## config.mk

```make
export PLATFORM = ihp-sg13g2
export DESIGN_NAME = lbm_step_sequencer
export DESIGN_NICKNAME = d
export VERILOG_FILES = /design/src/rtl/lbm_step_sequencer.sv
export SDC_FILE = /design/constraint.sdc
export NUM_CORES = 1
export LEC_CHECK = 0
export BUFFER_PORTS_ARGS = -buffer_cell sg13g2_buf_2
export CAP_MARGIN = 40
export CORE_ASPECT_RATIO = 1.25
export CORE_MARGIN = 20
export CORE_UTILIZATION = 30
export DETAILED_ROUTE_END_ITERATION = 8
export GPL_TIMING_DRIVEN = 0
export PLACE_DENSITY = 0.45
export SLEW_MARGIN = 20
export SYNTH_ARGS = -nofsm -noshare
export SYNTH_HDL_FRONTEND = slang
export SYNTH_SLANG_ARGS = --single-unit
```

## constraint.sdc

```tcl
create_clock -name CLOCK_50 -period 1.49 [get_ports CLOCK_50]
set_input_delay 0.0745 -clock CLOCK_50 [delete_from_list [all_inputs] [get_ports CLOCK_50]]
set_output_delay 0.0745 -clock CLOCK_50 [all_outputs]
set_load 0.01 [all_outputs]
```

## src/rtl/lbm_step_sequencer.sv

```systemverilog
// Run controller for the LBM solver: raster-walks an NX x NY lattice once per time step,
// counts write-back acks, swaps ping-pong buffers. Optional abort support via LBM_SEQ_ABORT_EN.
module lbm_step_sequencer #(
    parameter int NX               = 16,
    parameter int NY               = 16,
    parameter int MAX_TIME         = 100,
    parameter int ADDRESS_WIDTH    = $clog2(NX*NY),
    parameter int TIME_COUNT_WIDTH = $clog2(MAX_TIME+1)
) (
    input  logic                        CLOCK_50,
    input  logic                        RESET,
    input  logic                        start,
    input  logic [TIME_COUNT_WIDTH-1:0] num_steps,
    input  logic                        pause,
    input  logic                        rd_ready,
    input  logic                        wr_ack,
`ifdef LBM_SEQ_ABORT_EN
    input  logic                        abort,
    output logic                        aborted,
`endif
    output logic                        rd_valid,
    output logic [ADDRESS_WIDTH-1:0]    rd_addr,
    output logic [$clog2(NX)-1:0]       node_x,
    output logic [$clog2(NY)-1:0]       node_y,
    output logic                        is_wall,
    output logic                        buf_sel,
    output logic [TIME_COUNT_WIDTH-1:0] time_step,
    output logic                        busy,
    output logic                        done,
    output logic                        ack_err
);
    localparam int TOTAL = NX*NY;
    localparam int CW    = $clog2(TOTAL+1);
    localparam int XW    = $clog2(NX);
    localparam int YW    = $clog2(NY);
    localparam int TW    = TIME_COUNT_WIDTH;

    typedef enum logic [2:0] {S_IDLE, S_ISSUE, S_DRAIN, S_SWAP, S_DONE, S_ABORT} state_t;

    state_t          state, state_nxt;
    logic [CW-1:0]   issued, acked, acked_nxt;
    logic [TW-1:0]   steps, step_inc, steps_eff;
    logic            held, stop, xfer, ack_ok, counting, last_node;

    assign xfer      = rd_valid & rd_ready;
    assign last_node = (rd_addr == ADDRESS_WIDTH'(TOTAL-1));
    assign counting  = (state == S_ISSUE) || (state == S_DRAIN) || (state == S_ABORT);
    // An ack is only legal while some issued node is still unacknowledged.
    assign ack_ok    = wr_ack && counting && (acked < issued);
    assign acked_nxt = acked + CW'(ack_ok);
    assign step_inc  = time_step + TW'(1);
    assign steps_eff = (num_steps == '0 || num_steps > TW'(MAX_TIME)) ? TW'(MAX_TIME) : num_steps;
    assign is_wall   = (node_x == '0) || (node_x == XW'(NX-1)) ||
                       (node_y == '0) || (node_y == YW'(NY-1));

`ifdef LBM_SEQ_ABORT_EN
    logic abort_pend;
    assign stop = abort | abort_pend;

    always_ff @(posedge CLOCK_50) begin
        if (RESET) begin
            abort_pend <= 1'b0;
            aborted    <= 1'b0;
        end else begin
            aborted <= (state == S_ABORT) && (state_nxt == S_IDLE);
            if (state == S_IDLE)
                abort_pend <= 1'b0;
            else if (abort && (state == S_ISSUE || state == S_DRAIN))
                abort_pend <= 1'b1;
        end
    end
`else
    assign stop = 1'b0;
`endif

    always_ff @(posedge CLOCK_50) begin
        if (RESET) state <= S_IDLE;
        else       state <= state_nxt;
    end

    always_comb begin
        state_nxt = state;
        unique case (state)
            S_IDLE:  if (start) state_nxt = S_ISSUE;
            // A pending valid must finish its transfer before an abort takes effect.
            S_ISSUE: if (stop && (!rd_valid || rd_ready)) state_nxt = S_ABORT;
                     else if (xfer && last_node)          state_nxt = S_DRAIN;
            S_DRAIN: if (stop)                             state_nxt = S_ABORT;
                     else if (acked_nxt == CW'(TOTAL))     state_nxt = S_SWAP;
            S_SWAP:  state_nxt = (step_inc == steps) ? S_DONE : S_ISSUE;
            S_DONE:  state_nxt = S_IDLE;
            S_ABORT: if (acked_nxt == issued) state_nxt = S_IDLE;
            default: state_nxt = S_IDLE;
        endcase
    end

    always_comb begin
        busy     = (state != S_IDLE);
        done     = (state == S_DONE);
        rd_valid = (state == S_ISSUE) && (held || (!pause && !stop));
    end

    always_ff @(posedge CLOCK_50) begin
        if (RESET) begin
            rd_addr   <= '0;
            node_x    <= '0;
            node_y    <= '0;
            buf_sel   <= 1'b0;
            time_step <= '0;
            ack_err   <= 1'b0;
            issued    <= '0;
            acked     <= '0;
            steps     <= '0;
            held      <= 1'b0;
        end else begin
            held <= rd_valid && !rd_ready;
            if (wr_ack && !ack_ok) ack_err <= 1'b1;
            if (ack_ok) acked <= acked_nxt;
            if (xfer) begin
                issued <= issued + CW'(1);
                if (last_node) begin
                    rd_addr <= '0;
                    node_x  <= '0;
                    node_y  <= '0;
                end else begin
                    rd_addr <= rd_addr + ADDRESS_WIDTH'(1);
                    if (node_x == XW'(NX-1)) begin
                        node_x <= '0;
                        node_y <= node_y + YW'(1);
                    end else begin
                        node_x <= node_x + XW'(1);
                    end
                end
            end
            case (state)
                S_IDLE: if (start) begin
                    steps     <= steps_eff;
                    time_step <= '0;
                    rd_addr   <= '0;
                    node_x    <= '0;
                    node_y    <= '0;
                    issued    <= '0;
                    acked     <= '0;
                end
                S_SWAP: begin
                    buf_sel   <= ~buf_sel;
                    time_step <= step_inc;
                    issued    <= '0;
                    acked     <= '0;
                end
                default: ;
            endcase
        end
    end
endmodule

```

==> metrics.txt <==
status=complete, but fails checks; failing checks=negative setup slack; worst min-delay path class=in2reg; wire length per cell=21.9 um; Finished Core Util=40.8%; DR WL Metal4=294 um; Diodes inserted=0; vias=3074; multiplexer area fraction after synthesis=0.309%; CTS buffer count=9; Tapcells=0; Routed Antenna Nets=0; Total Routing Usage GR=5.16%; #FFs+latches synth=54; initial DRC count=144; CP startpoint kind=flop; First-pass DRT Iterations=4; most frequent cell after synthesis=nor2_1; max_slew headroom=85.9%; Max Clock Freq=592 MHz; Metal3 wire len=4620 um; DRC=0; CP required=1560 ps; DIE HEIGHT=197 um; RSZ-0062 raised after global routing=yes; Max clock buf depth=2; xor-xnor portion of the synthesized cell area=10.4%; Skew-Pair Late Insertion Delay=180 ps; initial antenna violation count=0; Area Growth Syn to Fin=30.8%; clk root buf=buf_8; fillers=1226; fin nets=575; routability congestion estimate from global placement=0.453; CTS clock-pin slew for the worst setup and hold paths=30 ps; pwr/cell area=390 nW/um2; largest family of logic cells by synthesized area=simple AND/OR/NAND/NOR gates; Max FO, Critical Path=4; Pwr Total=3000 uW; WP data arrival=1750 ps; Yosys Warn Count=1; critical setup path kind=reg2reg; Post-Syn Area=5880 um2; grt ovf=0; max-slew violation count=0; period utilization=113%; leakage power=0.724 uW; Chip Width=165 um; dominant cell type by area after synthesis=dfrbpq_1; Max Cap Violations=0; WL final=12300 um; setup TNS=-1080 ps; row count=40; Starting Density=31.2%; largest net degree at the start of global routing=9; fraction of layout instances using a drive strength above 1=21.5%; post-synthesis compound-gate area fraction=9.69%; endpoint type of the worst setup path=flop; core area=18900 um2; CTS tree=done; H-Tree Depth=3; Mapped Cells=376; area fraction of the dominant cell type after synthesis=45.0%; Mapped Avg Cell Area=15.6 um2; Final Critical Period=1690 ps; die footprint=32500 um2; VDD IR max=6.84 mV; ys flop type=dfrbpq_1; IO Pins=42; Synth cell types=36; via/cell ratio=5.47; Final setup viols=15; wl on Metal2=7390 um; IO buf count=41; final hold vios=0; hpwl dp=8860 um; Post-synth top cells=56 x nor2_1, 54 x dfrbpq_1, 28 x nand2_1; max-fanout violation count=0; global-route wire length before repair=18900 um; Hold WS=85.4 ps; sequential fraction of the synthesis area=45.0%; CTS sink count=54; final worst slack=-198 ps; Simple-Gate Fraction of Synth Area=29.5%; largest cells by area after synthesis=dfrbpq_1 45%, nor2_1 6.9%, xnor2_1 5.2%; Max Clock Skew=3.27 ps; Slew @ Worst Pin=355 ps; vias in the first global route=2953
==> report_power, final <==
part	switching, uW	internal [uW]
Combinational	99.0	77.2
Sequential	12.0	1990
Clock	376	449
==> cells in the final DEF (no fill, tap or decap), types with 20 or more instances in the layout <==
cell	Yosys	layout
nor2_1	56	49
buf_2	3	55
dfrbpq_1	54	40
nand2_1	28	22
xor2_1	21	21
inv_1	19	20
buf_1	9	74
xnor2_1	21	21
tiehi	1	54
==> registers in the layout, summed over array words and instances (netlist names) <==
name       flops
node_y         4
node_x         4
issued         9
acked          9
held           1
ack_err        1
rd_addr        8
buf_sel        1
state          3
time_step      7
steps          7
==> path summary, 6_finish.rpt <==
| kind | from | end | slack [ps] | cells past startpoint |
|---|---|---|---|---|
| worst max-delay path | issued[5] | state[0] | -200 | 11 |
| worst min-delay path | num_steps[5] | steps[5] | 90 | 3 |
| worst max register to register | issued[5] | state[0] | -200 | 11 |
| worst min register to register | ack_err | ack_err | 290 | 2 |
==> stage by stage <==
stage / cell area, um2 / std cells / setup WS [ps]
5_1_grt: 7690 / 562 / -320
3_3_place_gp: 6670 / 470 / -334
6_report: 7690 / 562 / -198
4_1_cts: 7420 / 533 / -220
3_5_place_dp: 6770 / 484 / -618
2_1_floorplan: 6290 / 429 / -23.2
==> what timing repair did <==
| action | CTS | global route |
|---|---|---|
| pin swaps | 31 | 33 |
| hold endpoints to repair | 0 | 1 |
| setup endpoints to repair | 30 | 29 |
| gates cloned | 0 | 0 |
| resized for setup | 39 | 31 |
| setup buffers | 44 | 38 |
| hold buffers | 0 | 1 |
==> area by class of cell <==
cell class	count	area, um2	area share [%]
Sequential cell	54	2670	34.7
Timing Repair Buffer	126	1130	14.7
Multi-Input combinational cell	285	3030	39.4
Buffer	12	122	1.58
Clock buffer	9	212	2.76
Clock inverter	2	10.9	0.142
Tie cell	54	392	5.10
Inverter	20	123	1.60
==> layer usage <==
layer	share of wire [%]	global-route usage (%)	vias up
Metal5	0	0	-
Metal4	2.4	0.0819	0
Metal3	38	7.13	37
Metal2	60	14.1	1374
Metal1	-	-	1663
==> worst max-delay path: stages (launching register included) <==
cell and delay, ps:
dfrbpq_2 190, nand2b_2 110, a221oi_1 140, buf_2 120
nor4_2 50, buf_1 80, or3_1 150, a221oi_1 150
o21ai_1 110, a221oi_1 170, and4_1 220, o21ai_1 80
==> kinds of logic (layout without fill, tap and decap cells) <==
logic type,count (synthesis),count (layout)
buffers and inverters,36,169
AO/OA/AOI/OAI,54,54
flip-flops,54,54
multiplexers,1,1
AND/OR/NAND/NOR,188,188
other,1,54
XOR/XNOR,42,42
Power figures use the tool's default switching activity.
